$ cat src/rtl/accel_mem_arbiter_pkg.sv
`default_nettype none
// +------------------------------------------------------------------+
// | accel_mem_arbiter_pkg : shared types and index helpers            |
// | Rev 1.0 - initial release                                         |
// +------------------------------------------------------------------+
package accel_mem_arbiter_pkg;

  typedef enum logic [1:0] {
    ARB_IDLE  = 2'd0,
    ARB_ISSUE = 2'd1,
    ARB_WAIT  = 2'd2
  } arb_state_t;

  typedef enum logic {
    OP_RD = 1'b0,
    OP_WR = 1'b1
  } mem_op_t;

  // Requester index width; a single requester still gets a 1-bit index.
  function automatic int idx_width(input int n);
    return (n > 1) ? $clog2(n) : 1;
  endfunction

  function automatic int wrap_inc(input int v, input int n);
    return (v + 1 >= n) ? 0 : v + 1;
  endfunction

endpackage
`default_nettype wire

$ cat src/rtl/accel_mem_arbiter_rr_arbiter.sv
`default_nettype none
// +------------------------------------------------------------------+
// | rr_arbiter : combinational round-robin pick starting at i_ptr     |
// | Rev 1.0 - initial release                                         |
// +------------------------------------------------------------------+
module rr_arbiter
  import accel_mem_arbiter_pkg::*;
#(
  parameter int N = 4,
  localparam int c_idx_w = idx_width(N)
) (
  input  logic [N-1:0]       i_req,
  input  logic [c_idx_w-1:0] i_ptr,
  output logic [c_idx_w-1:0] o_gnt_idx,
  output logic               o_gnt_valid
);

  logic [c_idx_w-1:0] w_idx;

  always_comb begin
    o_gnt_idx   = '0;
    o_gnt_valid = 1'b0;
    w_idx       = '0;
    // Scan farthest offset first so the requester nearest to i_ptr overwrites the rest.
    for (int k = N - 1; k >= 0; k--) begin
      w_idx = c_idx_w'((int'(i_ptr) + k) % N);
      if (i_req[w_idx]) begin
        o_gnt_idx   = w_idx;
        o_gnt_valid = 1'b1;
      end
    end
  end

endmodule
`default_nettype wire

$ cat src/rtl/accel_mem_arbiter.sv
`default_nettype none
// +------------------------------------------------------------------+
// | accel_mem_arbiter : shares one CPU memory port among accelerators |
// | Rev 1.0 - initial release                                         |
// +------------------------------------------------------------------+
module accel_mem_arbiter
  import accel_mem_arbiter_pkg::*;
#(
  parameter int NUM_REQ = 4,
  parameter int ADDR_W  = 16,
  parameter int DATA_W  = 32,
  parameter int RD_W    = 512,
  parameter int TIMEOUT = 255
) (
  input  logic                        clk,
  input  logic                        rst,
  input  logic [NUM_REQ-1:0]          i_req_wr_en,
  input  logic [NUM_REQ-1:0]          i_req_rd_en,
  input  logic [NUM_REQ*ADDR_W-1:0]   i_req_addr,
  input  logic [NUM_REQ*DATA_W-1:0]   i_req_wr_data,
  output logic [NUM_REQ-1:0]          o_req_wr_done,
  output logic [NUM_REQ-1:0]          o_req_rd_valid,
  output logic [NUM_REQ-1:0]          o_req_err,
  output logic [RD_W-1:0]             o_req_rd_data,
  output logic                        o_mem_wr_en,
  output logic                        o_mem_rd_en,
  output logic [ADDR_W-1:0]           o_mem_addr,
  output logic [DATA_W-1:0]           o_mem_wr_data,
  input  logic                        i_mem_wr_done,
  input  logic                        i_mem_rd_valid,
  input  logic [RD_W-1:0]             i_mem_rd_data,
  output logic                        o_busy
);

  localparam int c_idx_w = idx_width(NUM_REQ);
  localparam int c_tmo_w = $clog2(TIMEOUT + 1);
  localparam logic [c_tmo_w-1:0] c_tmo_last = c_tmo_w'(TIMEOUT - 1);
  localparam logic [c_tmo_w-1:0] c_tmo_sat  = {c_tmo_w{1'b1}};

  arb_state_t          r_state;
  mem_op_t             r_op;
  logic [c_idx_w-1:0]  r_owner;
  logic [c_idx_w-1:0]  r_rr_ptr;
  logic [c_tmo_w-1:0]  r_tmo_cnt;

  logic [ADDR_W-1:0]   w_addr_arr [NUM_REQ];
  logic [DATA_W-1:0]   w_data_arr [NUM_REQ];
  logic [NUM_REQ-1:0]  w_last_done;
  logic [NUM_REQ-1:0]  w_wr_pend;
  logic [NUM_REQ-1:0]  w_rd_pend;
  logic [NUM_REQ-1:0]  w_pend;
  logic [c_idx_w-1:0]  w_gnt_idx;
  logic                w_gnt_valid;
  logic                w_gnt_is_wr;
  logic                w_resp_match;
  logic                w_tmo_hit;
  logic [c_idx_w-1:0]  w_owner_next;

  for (genvar gi = 0; gi < NUM_REQ; gi++) begin : g_unpack
    assign w_addr_arr[gi] = i_req_addr[gi*ADDR_W +: ADDR_W];
    assign w_data_arr[gi] = i_req_wr_data[gi*DATA_W +: DATA_W];
  end

  // In the pulse cycle the finished owner still holds its level request; mask
  // only the op that just completed so a held wr+rd pair moves on to the read.
  assign w_last_done = o_req_wr_done | o_req_rd_valid | o_req_err;
  assign w_wr_pend   = i_req_wr_en & ~(w_last_done & {NUM_REQ{r_op == OP_WR}});
  assign w_rd_pend   = i_req_rd_en & ~(w_last_done & {NUM_REQ{r_op == OP_RD}});
  assign w_pend      = w_wr_pend | w_rd_pend;

  rr_arbiter #(
    .N (NUM_REQ)
  ) u_rr_arbiter (
    .i_req       (w_pend),
    .i_ptr       (r_rr_ptr),
    .o_gnt_idx   (w_gnt_idx),
    .o_gnt_valid (w_gnt_valid)
  );

  assign w_gnt_is_wr  = w_wr_pend[w_gnt_idx];
  assign w_resp_match = (r_op == OP_WR) ? i_mem_wr_done : i_mem_rd_valid;
  assign w_tmo_hit    = (r_tmo_cnt == c_tmo_last);
  assign w_owner_next = c_idx_w'(wrap_inc(int'(r_owner), NUM_REQ));
  assign o_busy       = (r_state != ARB_IDLE);

  always_ff @(posedge clk or posedge rst) begin
    if (rst) begin
      r_state        <= ARB_IDLE;
      r_op           <= OP_RD;
      r_owner        <= '0;
      r_rr_ptr       <= '0;
      r_tmo_cnt      <= '0;
      o_req_wr_done  <= '0;
      o_req_rd_valid <= '0;
      o_req_err      <= '0;
      o_req_rd_data  <= '0;
      o_mem_wr_en    <= 1'b0;
      o_mem_rd_en    <= 1'b0;
      o_mem_addr     <= '0;
      o_mem_wr_data  <= '0;
    end else begin
      o_req_wr_done  <= '0;
      o_req_rd_valid <= '0;
      o_req_err      <= '0;
      o_mem_wr_en    <= 1'b0;
      o_mem_rd_en    <= 1'b0;
      case (r_state)
        ARB_IDLE: begin
          if (w_gnt_valid) begin
            r_owner       <= w_gnt_idx;
            r_op          <= w_gnt_is_wr ? OP_WR : OP_RD;
            o_mem_addr    <= w_addr_arr[w_gnt_idx];
            o_mem_wr_data <= w_data_arr[w_gnt_idx];
            o_mem_wr_en   <= w_gnt_is_wr;
            o_mem_rd_en   <= ~w_gnt_is_wr;
            r_state       <= ARB_ISSUE;
          end
        end
        ARB_ISSUE, ARB_WAIT: begin
          if (w_resp_match) begin
            if (r_op == OP_WR) begin
              o_req_wr_done[r_owner] <= 1'b1;
            end else begin
              o_req_rd_valid[r_owner] <= 1'b1;
              o_req_rd_data           <= i_mem_rd_data;
            end
            r_rr_ptr <= w_owner_next;
            r_state  <= ARB_IDLE;
          end else if ((r_state == ARB_WAIT) && w_tmo_hit) begin
            o_req_err[r_owner] <= 1'b1;
            r_rr_ptr           <= w_owner_next;
            r_state            <= ARB_IDLE;
          end else begin
            r_state <= ARB_WAIT;
            if (r_state == ARB_ISSUE) begin
              r_tmo_cnt <= '0;
            end else if (r_tmo_cnt != c_tmo_sat) begin
              r_tmo_cnt <= r_tmo_cnt + 1'b1;
            end
          end
        end
        default: r_state <= ARB_IDLE;
      endcase
    end
  end

endmodule
`default_nettype wire

$ cat config.mk
export PLATFORM = ihp-sg13g2
export DESIGN_NAME = accel_mem_arbiter
export DESIGN_NICKNAME = d
export VERILOG_FILES = /design/src/rtl/accel_mem_arbiter_pkg.sv /design/src/rtl/accel_mem_arbiter_rr_arbiter.sv /design/src/rtl/accel_mem_arbiter.sv
export SDC_FILE = /design/constraint.sdc
export NUM_CORES = 1
export LEC_CHECK = 0
export BUFFER_PORTS_ARGS = -buffer_cell sg13g2_buf_2
export CORE_AREA = 20 20 422 425
export CTS_CLUSTER_DIAMETER = 150
export CTS_CLUSTER_SIZE = 8
export DETAILED_ROUTE_END_ITERATION = 10
export DIE_AREA = 0 0 442 445
export PLACE_DENSITY_LB_ADDON = 0.3
export SLEW_MARGIN = 25
export SYNTH_ARGS = -nofsm -noshare
export SYNTH_HDL_FRONTEND = slang
export SYNTH_HIERARCHICAL = 1
export SYNTH_SLANG_ARGS = --single-unit
$ cat constraint.sdc
create_clock -name clk -period 18.5 [get_ports clk]
set_clock_uncertainty 0.1 [all_clocks]
set_input_delay 3.7 -clock clk [delete_from_list [all_inputs] [get_ports clk]]
set_output_delay 3.7 -clock clk [all_outputs]
set_load 0.1 [all_outputs]
Yosys cells after proc, flatten, opt, wreduce, memory -nomap -nowiden
Index checks and enable logic that the tools add are counted.
{"block": "word_totals", "reg_bits": 589, "inputBits": 716, "output_inout_bits": 575, "wordCells": 107}
{"block": "classes", "n_addsub": 5, "magnitude_cmp": 9, "n_eq_ne": 5, "muxes": 50, "bitwise_logic": 14, "n_reduce_logical": 11}
{"cell": "$bmux 32 s2", "count": 1}
{"cell": "$mux 32", "count": 2}
{"cell": "$mux 4", "count": 9}
{"cell": "$bmux 16 s2", "count": 1}
{"cell": "$mux 16", "count": 2}
{"cell": "$mux 2", "count": 10}
{"cell": "$lt 2x3->1 const B", "count": 6}
{"cell": "$and 4x4->4", "count": 4}
{"cell": "$mux 1", "count": 16}
{"cell": "$mux 8", "count": 2}
{"cell": "$or 4x4->4", "count": 3}
{"cell": "$bmux 1 s2", "count": 5}
{"cell": "$add 8x1->8 const B", "count": 1}
{"cell": "$eq 8x8->1 const B", "count": 1}
{"cell": "$ne 8x8->1 const B", "count": 1}
{"cell": "$not 4->4", "count": 2}
{"cell": "$ge 3x3->1 const B", "count": 2}
{"cell": "$reduce_bool 2->1", "count": 3}
{"cell": "$add 2x2->2 const B", "count": 2}
{"cell": "$not 1->1", "count": 4}
{"cell": "$pmux 2 s2", "count": 1}
{"cell": "$reduce_and 2->1", "count": 2}
{"cell": "$reduce_and 4->1", "count": 1}
{"cell": "$add 2x1->3 const B", "count": 1}
{"cell": "11 further kinds", "count": 12}

Depth between registers and ports, before layout
Gate-level depths: netlist (run 1).
{"block": "depth", "ltp_word": 17, "ltp_mapped": 13, "depth_no_buf": 10}

Modules after synthesis
Netlist (run 1), hierarchy kept.
{"module": "accel_mem_arbiter", "instances": 1, "cells_each": 1439, "area_each_um2": 44782.9, "seq_area_each_um2": 28854.4}
{"module": "rr_arbiter", "instances": 1, "cells_each": 13, "area_each_um2": 134.3, "seq_area_each_um2": 0.0}

Worst setup path after synthesis (run 1)
OpenSTA, ideal clock, no wires.
{"block": "synth_path", "path_type": "input to register", "start": "input port i_req_rd_en[3]", "end": "register o_mem_addr[0]", "setup_time_ns": 0.126, "arrival_ns": 4.972, "required_ns": 18.274, "setup_slack_ns": 13.302, "stages": 10, "n_path_buf": 2, "path_cell_list": "nand2b_1 -> o21ai_1 -> a21oi_1 -> nand2b_1 -> o21ai_1 -> a221oi_1 -> buf_2 -> buf_2 -> mux4_1 -> mux2_1"}
{"block": "synth_via", "elab_chain_cells": 12, "word_cells_on_any_way": 23, "cone_classes": "19 x mux; 3 x bitwise; 1 x reduce/logical"}
{"element": "start: declaration", "line_no": "accel_mem_arbiter.sv:18", "text": "input logic [NUM_REQ-1:0] i_req_rd_en,"}
{"element": "$and 4x4->4 *", "line_no": "accel_mem_arbiter.sv:68", "text": "assign w_rd_pend = i_req_rd_en & ~(w_last_done & {NUM_REQ{r_op == OP_RD}});"}
{"element": "$or 4x4->4 *", "line_no": "accel_mem_arbiter.sv:69", "text": "assign w_pend = w_wr_pend | w_rd_pend;"}
{"element": "net w_pend[3]", "line_no": "accel_mem_arbiter.sv:51", "text": "logic [NUM_REQ-1:0] w_pend;"}
{"element": "$bmux 1 s2", "line_no": "accel_mem_arbiter_rr_arbiter.sv:27", "text": "if (i_req[w_idx]) begin"}
{"element": "$mux 1 (not written as such)", "line_no": "accel_mem_arbiter_rr_arbiter.sv:27"}
{"element": "$mux 2 (3 in series)", "line_no": "accel_mem_arbiter_rr_arbiter.sv:27"}
{"element": "$mux 2 *", "line_no": "accel_mem_arbiter_rr_arbiter.sv:27"}
{"element": "net w_gnt_idx[0]", "line_no": "accel_mem_arbiter.sv:52", "text": "logic [c_idx_w-1:0] w_gnt_idx;"}
{"element": "$not 2->3 (not written as such) *", "line_no": "accel_mem_arbiter.sv:112", "text": "o_mem_addr <= w_addr_arr[w_gnt_idx];"}
{"element": "$bmux 16 s2 *", "line_no": "accel_mem_arbiter.sv:112"}
{"element": "$mux 16 (not written as such) * (2 in series)", "line_no": "accel_mem_arbiter.sv:112"}
{"element": "end signal: assignment", "line_no": "accel_mem_arbiter.sv:112"}
{"element": "end: declaration", "line_no": "accel_mem_arbiter.sv:27", "text": "output logic [ADDR_W-1:0] o_mem_addr,"}
Mark *: on every way through the listed nets, which the timed path passes. The rest lies on a longest branch. The select of a mux whose other input is x is not followed.
A chain may end at the register's enable or synchronous reset.

Final worst setup path (run 1)
{"block": "layout_path", "start": "input port i_req_rd_en[3]", "end": "register o_mem_wr_data[12]"}
{"block": "layout_via", "elab_chain_cells": 12, "word_cells_on_any_way": 23, "cone_classes": "19 x mux; 3 x bitwise; 1 x reduce/logical"}
{"element": "$and 4x4->4 *", "line_no": "accel_mem_arbiter.sv:68"}
{"element": "$or 4x4->4 *", "line_no": "accel_mem_arbiter.sv:69"}
{"element": "net w_pend[3]", "line_no": "accel_mem_arbiter.sv:51"}
{"element": "$bmux 1 s2", "line_no": "accel_mem_arbiter_rr_arbiter.sv:27"}
{"element": "$mux 1 (not written as such)", "line_no": "accel_mem_arbiter_rr_arbiter.sv:27"}
{"element": "$mux 2 (3 in series)", "line_no": "accel_mem_arbiter_rr_arbiter.sv:27"}
{"element": "$mux 2 *", "line_no": "accel_mem_arbiter_rr_arbiter.sv:27"}
{"element": "net w_gnt_idx[1]", "line_no": "accel_mem_arbiter.sv:52"}
{"element": "$not 2->3 (not written as such) *", "line_no": "accel_mem_arbiter.sv:113", "text": "o_mem_wr_data <= w_data_arr[w_gnt_idx];"}
{"element": "$bmux 32 s2 *", "line_no": "accel_mem_arbiter.sv:113"}
{"element": "$mux 32 (not written as such) * (2 in series)", "line_no": "accel_mem_arbiter.sv:113"}
{"element": "end signal: assignment", "line_no": "accel_mem_arbiter.sv:113"}
{"element": "end: declaration", "line_no": "accel_mem_arbiter.sv:28", "text": "output logic [DATA_W-1:0] o_mem_wr_data,"}
Marked as above.

==> results.py, run 1 <==
metrics = {
    "pwr": {
        "powerDensity_nw_per_um2": 130,
        "leakagePower_nw": 6780,
        "vdd_drop_max_mv": 1.74,
    },
    "critical_path": {
        "r2r_end": "o_mem_wr_data[12]",
        "critPathArrivalTime_ps": 6840,
        "endpoint_kind": "register",
        "startpoint": "i_req_rd_en[3]",
        "worstPathRequired_ps": 18610,
        "criticalPathCategory": "in -> reg",
        "worstRegToRegCells": 15,
        "critical-path-max-stage-delay_ps": 470,
        "cp_cell_sequence": "buf_2, nand2b_1, o21ai_1, a21oi_1, nand3b_1, o21ai_1, a221oi_1, buf_1, buf_1, buf_1, buf_1, buf_1, buf_1, buf_1, mux4_1, mux2_1",
        "r2r_start": "r_op",
        "cp-endpoint": "o_mem_wr_data[12]",
        "slowest_stage": "a221oi_1",
        "cp-start-kind": "primary input",
        "crit_fanout": 8,
        "cp_common_cell": "buf_1",
        "worst-r2r-setup-slack_ps": 14810,
    },
    "sta": {
        "fmax_ghz": 0.149,
        "finalSetupViolCount": 0,
        "hold_slack_ps": 213,
        "hold_viol_final": 0,
        "grt_setup_unrepaired": "false",
        "tightest_slew_ps": 556,
        "drv_fanout": 1,
        "period_share_pct": 36.4,
        "finalSetupTns_ps": 0,
        "setup_ws_ps": 11770,
        "fin_crit_ps": 6730,
        "slew-limit-headroom_pct": 77.8,
        "slew_violations": 0,
    },
    "global_route": {
        "grt_pass1_vias": 19700,
        "grt_overflow": 0,
        "grt_first_pass_wirelength_um": 200000,
        "grt_start_max_net_pins": 17,
        "antenna_found_initial": 2,
        "grt.total_usage_pct": 9.67,
    },
    "place": {
        "place_congestion": 0.655,
        "post-dp-hpwl_um": 133000,
        "dpl-instance-area_um2": 55500,
        "numPortBuffers": 1290,
        "post-place-ws_ps": 11490,
    },
    "clock_tree": {
        "path_clk_slew_ps": 20,
        "clk_latency_ps": 330,
        "tritoncts": "done",
        "clock-sinks": 589,
        "clockRootBuffer": "buf_16",
        "cts_buffer_depth": 3,
        "cts_htree_levels": 4,
        "numCtsBuffers": 92,
        "ctsResizeCount": 0,
        "cts_hold_buf": 0,
        "cts_post_setup_buffers_inserted": 0,
    },
    "synth": {
        "synth_top_area_share_pct": 64.2,
        "syn_avg_cell_area_um2": 30.9,
        "yosysWarnings": 4,
        "yosysTopAreaCell": "dfrbpq_1",
        "synthTopCellsByCount": "dfrbpq_1 (589), mux2_1 (562), mux4_1 (48), buf_16 (36), buf_8 (26)",
        "synth.distinct_cells": 34,
        "synth.area.top_cells": "dfrbpq_1 (64%), mux2_1 (23%), mux4_1 (4.1%), buf_16 (3.6%), buf_8 (1.4%)",
        "ys_ff_latch": 589,
        "yosysMostFrequentCell": "dfrbpq_1",
        "synthCells": 1452,
        "ys.flop_type": "dfrbpq_1",
        "syn-cell-area_um2": 44900,
        "synth_fp_nets": 2168,
        "yosysSeqAreaShare_pct": 64.2,
    },
    "floorplan": {
        "die_w_um": 442,
        "taps": 0,
        "core_um2": 161000,
        "rows": 106,
        "die_area_um2": 197000,
        "top_level_ports": 1291,
        "die_h_um": 445,
        "initial_utilization_pct": 27.9,
    },
    "finish": {
        "fillCellCount": 9866,
        "nets": 3656,
        "final_cell_area_um2": 60000,
        "multiInputGateArea_um2": 13400,
        "area_growth_pct": 33.6,
        "ff_latch_area_um2": 28900,
        "drive_gt1_share_pct": 47.4,
        "diodes": 0,
    },
    "status": {
        "status": "finished with violations",
        "violations": "max-fanout violations",
    },
    "drt": {
        "drcViolationCount": 0,
        "first_pass_iters": 4,
        "vias_per_cell": 5.97,
        "ant_nets": 0,
        "routed_wirelength_um": 153000,
        "route.vias.total": 17600,
        "wire_per_inst_um": 52.1,
        "first_iter_violations": 868,
    },
    "min_path": {
        "hold_path.class": "reg -> reg",
        "worstHoldStart": "o_mem_addr[10]",
    },
    "job": {
        "max_cap_violations": 0,
    },
}
[area by class of cell]
| class | count | area share, % |
|---|---|---|
| inverter | 12 | 0.109 |
| clock buffer | 99 | 7.48 |
| clock inverter | 1 | 0.00907 |
| multi-input combinational | 751 | 22.3 |
| sequential | 589 | 48.1 |
| timing repair buffer | 1494 | 22.0 |
[report_power, final]
group / internal (mW) / total (mW) / switching [mW]
Clock: 0.777 / 1.18 / 0.400
Combinational: 0.995 / 3.76 / 2.77
Sequential: 2.60 / 2.83 / 0.227
Total: 4.37 / 7.77 / 3.39
[metal layers]
layer	global-route usage (%)	routed length, µm	share of wire, %
Metal2	22.8	80800	53
Metal3	16.4	71100	46
Metal4	0.0107	1440	0.94
Metal5	0	28	0.018
[cells by family (layout without fill, tap and decap cells)]
| logic type | count (synthesis) | after routing | synth area share (%) |
|---|---|---|---|
| buffers and inverters | 112 | 1606 | 5.91 |
| and+or+nand+nor | 96 | 96 | 2.00 |
| DFF | 589 | 589 | 64.2 |
| AOI/OAI and AO/OA | 43 | 43 | 0.998 |
| xor gates and xnor gates | 1 | 1 | 0.0323 |
| muxes | 611 | 611 | 26.8 |
[per-stage QoR]
stage / utilization [%] / cells / total power, mW
finish: 37.3 / 2946 / 7.77
global route: 37.3 / 2946 / 7.99
CTS: 37.3 / 2946 / 7.80
detailed placement: 34.5 / 2846 / 6.62
global placement: 34.5 / 2846 / 6.62
floorplan: - / 1452 / 5.93
[layout by cell type (no fill, tap or decap), drive strengths merged]
| cell type | Yosys | final |
|---|---|---|
| buf | 100 | 1593 |
| dfrbpq | 589 | 589 |
| mux2 | 563 | 563 |
| mux4 | 48 | 48 |
| nor2 | 20 | 20 |
| nand2 | 19 | 19 |
| o21ai | 16 | 16 |
| inv | 12 | 13 |
| a21oi | 13 | 13 |
| nand2b | 13 | 13 |
| nand3 | 8 | 8 |
| or3 | 6 | 6 |
| a21o | 6 | 6 |
| a221oi | 6 | 6 |
| nor3 | 5 | 5 |
| nand4 | 5 | 5 |
| and4 | 4 | 4 |
| and3 | 4 | 4 |
| nor2b | 3 | 3 |
| and2 | 3 | 3 |
| or2 | 2 | 2 |
| nor4 | 2 | 2 |
| a22oi | 2 | 2 |
| xor2 | 1 | 1 |
| or4 | 1 | 1 |
| nand3b | 1 | 1 |
[worst max-delay path, delay by kind of cell]
kind / cells / cell delay [ps]
buffers and inverters: 8 / 1840
muxes: 2 / 330
and+or+nand+nor: 2 / 190
AOI/OAI and AO/OA: 4 / 790
[flip-flops by register name (all words and copies together) (netlist names)]
register        count
o_req_rd_data     512
o_mem_wr_data      32
o_mem_addr         16
r_tmo_cnt           8
o_req_err           4
o_req_rd_valid      4
o_req_wr_done       4
r_owner             2
r_rr_ptr            2
r_state             2
o_mem_rd_en         1
o_mem_wr_en         1
r_op                1
[worst min-delay path by stage]
stage / end / slack, ps / cells after the start
global placement: o_req_rd_data[32] / 210 / 1
CTS: o_req_rd_data[260] / 220 / 1
global route: o_req_rd_data[260] / 220 / 1
detailed placement: o_req_rd_data[271] / 210 / 1
floorplan: r_tmo_cnt[6] / 220 / 2
finish: o_mem_addr[10] / 210 / 1
No activity file was read; power rests on OpenSTA's default activity.
==> run 2, diff against run 1 <==
==> constraint.sdc (replaced) <==
create_clock -name clk -period 6.36 [get_ports clk]
set_clock_uncertainty 0.1 [all_clocks]
set_input_delay 1.272 -clock clk [delete_from_list [all_inputs] [get_ports clk]]
set_output_delay 1.272 -clock clk [all_outputs]
set_load 0.1 [all_outputs]
==> results.py, run 2 (same netlist as run 1, synthesis figures left out) <==
metrics = {
    "status": {
        "status": "finished with violations",
        "violations": "max-fanout violations",
    },
    "sta": {
        "hold_slack_ps": 212,
        "fin_crit_ps": 3490,
        "slew-limit-headroom_pct": 76.8,
        "finalSetupViolCount": 0,
        "finalSetupTns_ps": 0,
        "period_share_pct": 54.8,
        "grt_setup_unrepaired": "false",
        "fmax_ghz": 0.287,
        "slew_violations": 0,
        "drv_fanout": 1,
        "hold_viol_final": 0,
        "tightest_slew_ps": 582,
    },
    "finish": {
        "most-common-layout-cells": "buf_2 (1294), dfrbpq_1 (589), mux2_1 (562)",
        "ff_latch_area_um2": 28900,
        "diodes": 0,
        "nets": 3657,
        "fin_util_pct": 37.3,
        "largest_register": "o_req_rd_data",
        "fillCellCount": 9803,
        "drive_gt1_share_pct": 47.6,
        "area_growth_pct": 33.7,
        "mostFrequentLayoutCell": "buf_2",
        "largestRegisters": "o_req_rd_data (512), o_mem_wr_data (32), o_mem_addr (16)",
        "largest_register_ffs": 512,
        "multiInputGateArea_um2": 13400,
    },
    "job": {
        "max_cap_violations": 0,
    },
    "critical_path": {
        "worstRegToRegCells": 9,
        "critical-path-max-stage-delay_ps": 480,
        "worst-r2r-setup-slack_ps": 3560,
        "criticalPathCategory": "in -> reg",
        "cp_cell_sequence": "buf_2, nand2b_1, o21ai_1, a21oi_1, nand2b_1, o21ai_1, a221oi_1, buf_1, buf_1, mux4_1, mux2_1",
        "slowest_stage": "a221oi_1",
        "worstPathRequired_ps": 6480,
        "cp-start-kind": "primary input",
        "endpoint_kind": "register",
        "critPathArrivalTime_ps": 3600,
        "crit_fanout": 8,
    },
    "floorplan": {
        "core_um2": 161000,
        "die_area_um2": 197000,
        "initial_utilization_pct": 27.9,
        "die_w_um": 442,
        "die_h_um": 445,
        "taps": 0,
        "top_level_ports": 1291,
        "rows": 106,
    },
    "clock_tree": {
        "cts_buffer_depth": 3,
        "path_clk_slew_ps": 20,
        "tritoncts": "done",
        "numCtsBuffers": 93,
        "cts_hold_buf": 0,
        "clockRootBuffer": "buf_16",
        "ctsResizeCount": 0,
        "cts_htree_levels": 4,
        "clock-sinks": 589,
        "cts_post_setup_buffers_inserted": 0,
        "clk_latency_ps": 330,
    },
    "global_route": {
        "grt_start_max_net_pins": 17,
        "grt_overflow": 0,
        "grt_pass1_vias": 19800,
        "grt_first_pass_wirelength_um": 198000,
        "antenna_found_initial": 5,
        "grt.total_usage_pct": 9.54,
    },
    "place": {
        "numPortBuffers": 1290,
        "post-dp-hpwl_um": 131000,
        "place_congestion": 0.673,
    },
    "pwr": {
        "powerDensity_nw_per_um2": 376,
        "leakagePower_nw": 6790,
        "p_total_mw": 22.6,
        "vdd_drop_max_mv": 4.74,
    },
    "drt": {
        "first_pass_iters": 4,
        "vias_per_cell": 5.92,
        "ant_nets": 0,
        "drcViolationCount": 0,
        "routed_wirelength_um": 152000,
        "wire_per_inst_um": 51.5,
        "first_iter_violations": 836,
        "route.vias.total": 17500,
    },
    "min_path": {
        "hold_path.class": "reg -> reg",
        "hold-path-cell-count": 1,
    },
}
[run 2: metrics by stage]
stage | worst slack, ps | std cells | cell area (µm²)
2_1_floorplan | 2260 | 1452 | 44900
3_3_place_gp | 2580 | 2846 | 55500
3_5_place_dp | 2540 | 2846 | 55500
4_1_cts | 2950 | 2948 | 60000
5_1_grt | 2780 | 2948 | 60000
6_report | 2870 | 2948 | 60000
[run 2: final timing paths]
kind,from,to
worst max-delay path,i_req_rd_en[3],o_mem_wr_data[9]
worst min register to register,o_req_rd_data[350],o_req_rd_data[350]
min in group asynchronous,rst,o_req_rd_data[403]
max in group asynchronous,rst,o_mem_wr_data[2]
worst max register to register,o_req_wr_done[3],o_mem_wr_data[9]
worst min-delay path,o_req_rd_data[350],o_req_rd_data[350]
[run 2: worst max-delay path, delay by kind of cell]
family	cells	cell delay, ps
buf+inv	3	880
compound gates	4	800
mux	2	440
simple gates	2	200
[run 2: final cells by class]
cell class | count | share of cell area, %
inverter | 12 | 0.118
multi-input combinational | 751 | 22.3
clock buffer | 99 | 7.48
clock inverter | 3 | 0.0393
timing repair buffer | 1494 | 22.0
sequential | 589 | 48.1
[run 2: power breakdown]
part / internal (mW) / switching [mW] / total, mW
Sequential: 7.56 / 0.678 / 8.24
Clock: 2.26 / 1.17 / 3.44
Combinational: 2.89 / 7.99 / 10.9
[run 2: per-layer routing]
metal   wire length (µm)  GRT usage, %
Metal5                71             0
Metal4              1310        0.0618
Metal3             72700          16.7
Metal2             77800          21.9
==> run 3, diff against run 2 <==
==> constraint.sdc (replaced) <==
create_clock -name clk -period 3 [get_ports clk]
set_clock_uncertainty 0.1 [all_clocks]
set_input_delay 0.6 -clock clk [delete_from_list [all_inputs] [get_ports clk]]
set_output_delay 0.6 -clock clk [all_outputs]
set_load 0.1 [all_outputs]
==> results.py, run 3 (same netlist as run 1, synthesis figures left out) <==
metrics = {
    "finish": {
        "mostFrequentLayoutCell": "buf_2",
        "drive_gt1_share_pct": 48.1,
        "most-common-layout-cells": "buf_2 (1313), dfrbpq_1 (589), mux2_1 (562)",
        "largestRegisters": "o_req_rd_data (512), o_mem_wr_data (32), o_mem_addr (16)",
        "diodes": 0,
        "nets": 3687,
        "largest_register": "o_req_rd_data",
        "final_cells": 2979,
        "largest_register_ffs": 512,
        "area_growth_pct": 34.7,
    },
    "floorplan": {
        "rows": 106,
        "top_level_ports": 1291,
        "die_area_um2": 197000,
        "die_h_um": 445,
        "die_w_um": 442,
        "initial_utilization_pct": 27.9,
        "taps": 0,
        "core_um2": 161000,
    },
    "global_route": {
        "grt.total_usage_pct": 9.66,
        "grt_overflow": 0,
        "grt_pass1_vias": 19700,
        "grt_start_max_net_pins": 17,
        "grt_first_pass_wirelength_um": 200000,
        "antenna_found_initial": 1,
    },
    "critical_path": {
        "cp-start-kind": "register",
        "worstPathRequired_ps": 3120,
        "endpoint_kind": "register",
        "criticalPathCategory": "reg -> reg",
        "worstRegToRegCells": 10,
        "crit_fanout": 8,
        "critPathArrivalTime_ps": 2390,
    },
    "sta": {
        "drv_fanout": 1,
        "hold_viol_final": 0,
        "grt_setup_unrepaired": "false",
        "fin_crit_ps": 2270,
        "slew-limit-headroom_pct": 82.7,
        "period_share_pct": 75.8,
        "fmax_ghz": 0.440,
        "tightest_slew_ps": 434,
        "hold_slack_ps": 212,
        "finalSetupTns_ps": 0,
        "slew_violations": 0,
        "finalSetupViolCount": 0,
    },
    "clock_tree": {
        "numCtsBuffers": 93,
        "clock-sinks": 589,
        "cts_hold_buf": 0,
        "clockRootBuffer": "buf_16",
        "ctsResizeCount": 0,
        "tritoncts": "done",
        "cts_buffer_depth": 3,
        "cts_post_setup_buffers_inserted": 0,
        "clk_latency_ps": 340,
        "path_clk_slew_ps": 20,
        "cts_htree_levels": 4,
    },
    "place": {
        "numPortBuffers": 1290,
        "place_inst": 2876,
        "post-dp-hpwl_um": 132000,
        "place_congestion": 0.676,
    },
    "pwr": {
        "vdd_drop_max_mv": 8.56,
        "powerDensity_nw_per_um2": 794,
        "leakagePower_nw": 6760,
        "switchingPower_mw": 20.9,
        "p_total_mw": 48.0,
        "internal_power_mw": 27.1,
        "p_sw_share_pct": 43.5,
        "power_frac_clock_pct": 15.3,
        "combPwrFrac_pct": 48.4,
        "seqPwrFrac_pct": 36.3,
    },
    "drt": {
        "wire_per_inst_um": 51.4,
        "route.vias.total": 17600,
        "first_pass_iters": 5,
        "ant_nets": 0,
        "drcViolationCount": 0,
        "vias_per_cell": 5.91,
        "first_iter_violations": 716,
        "routed_wirelength_um": 153000,
    },
    "min_path": {
        "hold_path.class": "reg -> reg",
        "hold-path-cell-count": 1,
    },
    "status": {
        "violations": "max-fanout violations",
        "status": "finished with violations",
    },
    "job": {
        "max_cap_violations": 0,
    },
}
[run 3: cell type report]
type | count | area [µm²]
Inverter | 12 | 78.0
Timing Repair Buffer | 1524 | 13600
Clock inverter | 2 | 10.9
Multi-Input combinational cell | 751 | 13400
Sequential cell | 589 | 28900
Clock buffer | 101 | 4540
Fill cell | 9829 | 100000
[run 3: power groups by stage]
stage	Combinational [mW]	Clock [mW]	Sequential, mW
after floorplan	6.09	0	30.0
after global placement	23.3	0	17.5
after detailed placement	23.4	0	17.5
after CTS	23.3	7.40	17.5
after global routing	24.0	7.68	17.7
final	23.2	7.35	17.4
[run 3: path summary, 6_finish.rpt]
check	from	to	slack, ps
setup reg to reg	r_op	o_mem_wr_data[1]	730
min in group asynchronous	rst	o_req_rd_data[272]	540
setup / recovery	r_op	o_mem_wr_data[1]	730
hold / removal	o_req_rd_data[397]	o_req_rd_data[397]	210
hold reg to reg	o_req_rd_data[397]	o_req_rd_data[397]	210
max in group asynchronous	rst	o_req_rd_data[150]	1490
[run 3: critical path, cell delays in order (launching register included)]
cell      delay (ps)
dfrbpq_1         250
buf_1            170
o21ai_1          100
a21oi_1          200
nand2b_1         120
o21ai_1           50
a221oi_1         200
buf_1            280
buf_1            280
mux4_1           290
mux2_1           120
[run 3: stage by stage]
stage	setup WS (ps)	cell area [µm²]	utilization (%)
after floorplan	805	44900	-
after detailed placement	485	55900	34.7
after global placement	488	55900	34.7
after CTS	739	60500	37.6
after global routing	534	60500	37.6
final	726	60500	37.6
[run 3: layer usage]
| metal | wire length, µm | share of wire [%] | GRT usage, % | up-vias |
|---|---|---|---|---|
| Metal1 | - | - | - | 8821 |
| Metal2 | 79700 | 52 | 22.6 | 8594 |
| Metal3 | 72200 | 47 | 16.6 | 191 |
| Metal4 | 1260 | 0.82 | 0.0192 | 2 |
| Metal5 | 13 | 0.0085 | 0 | - |
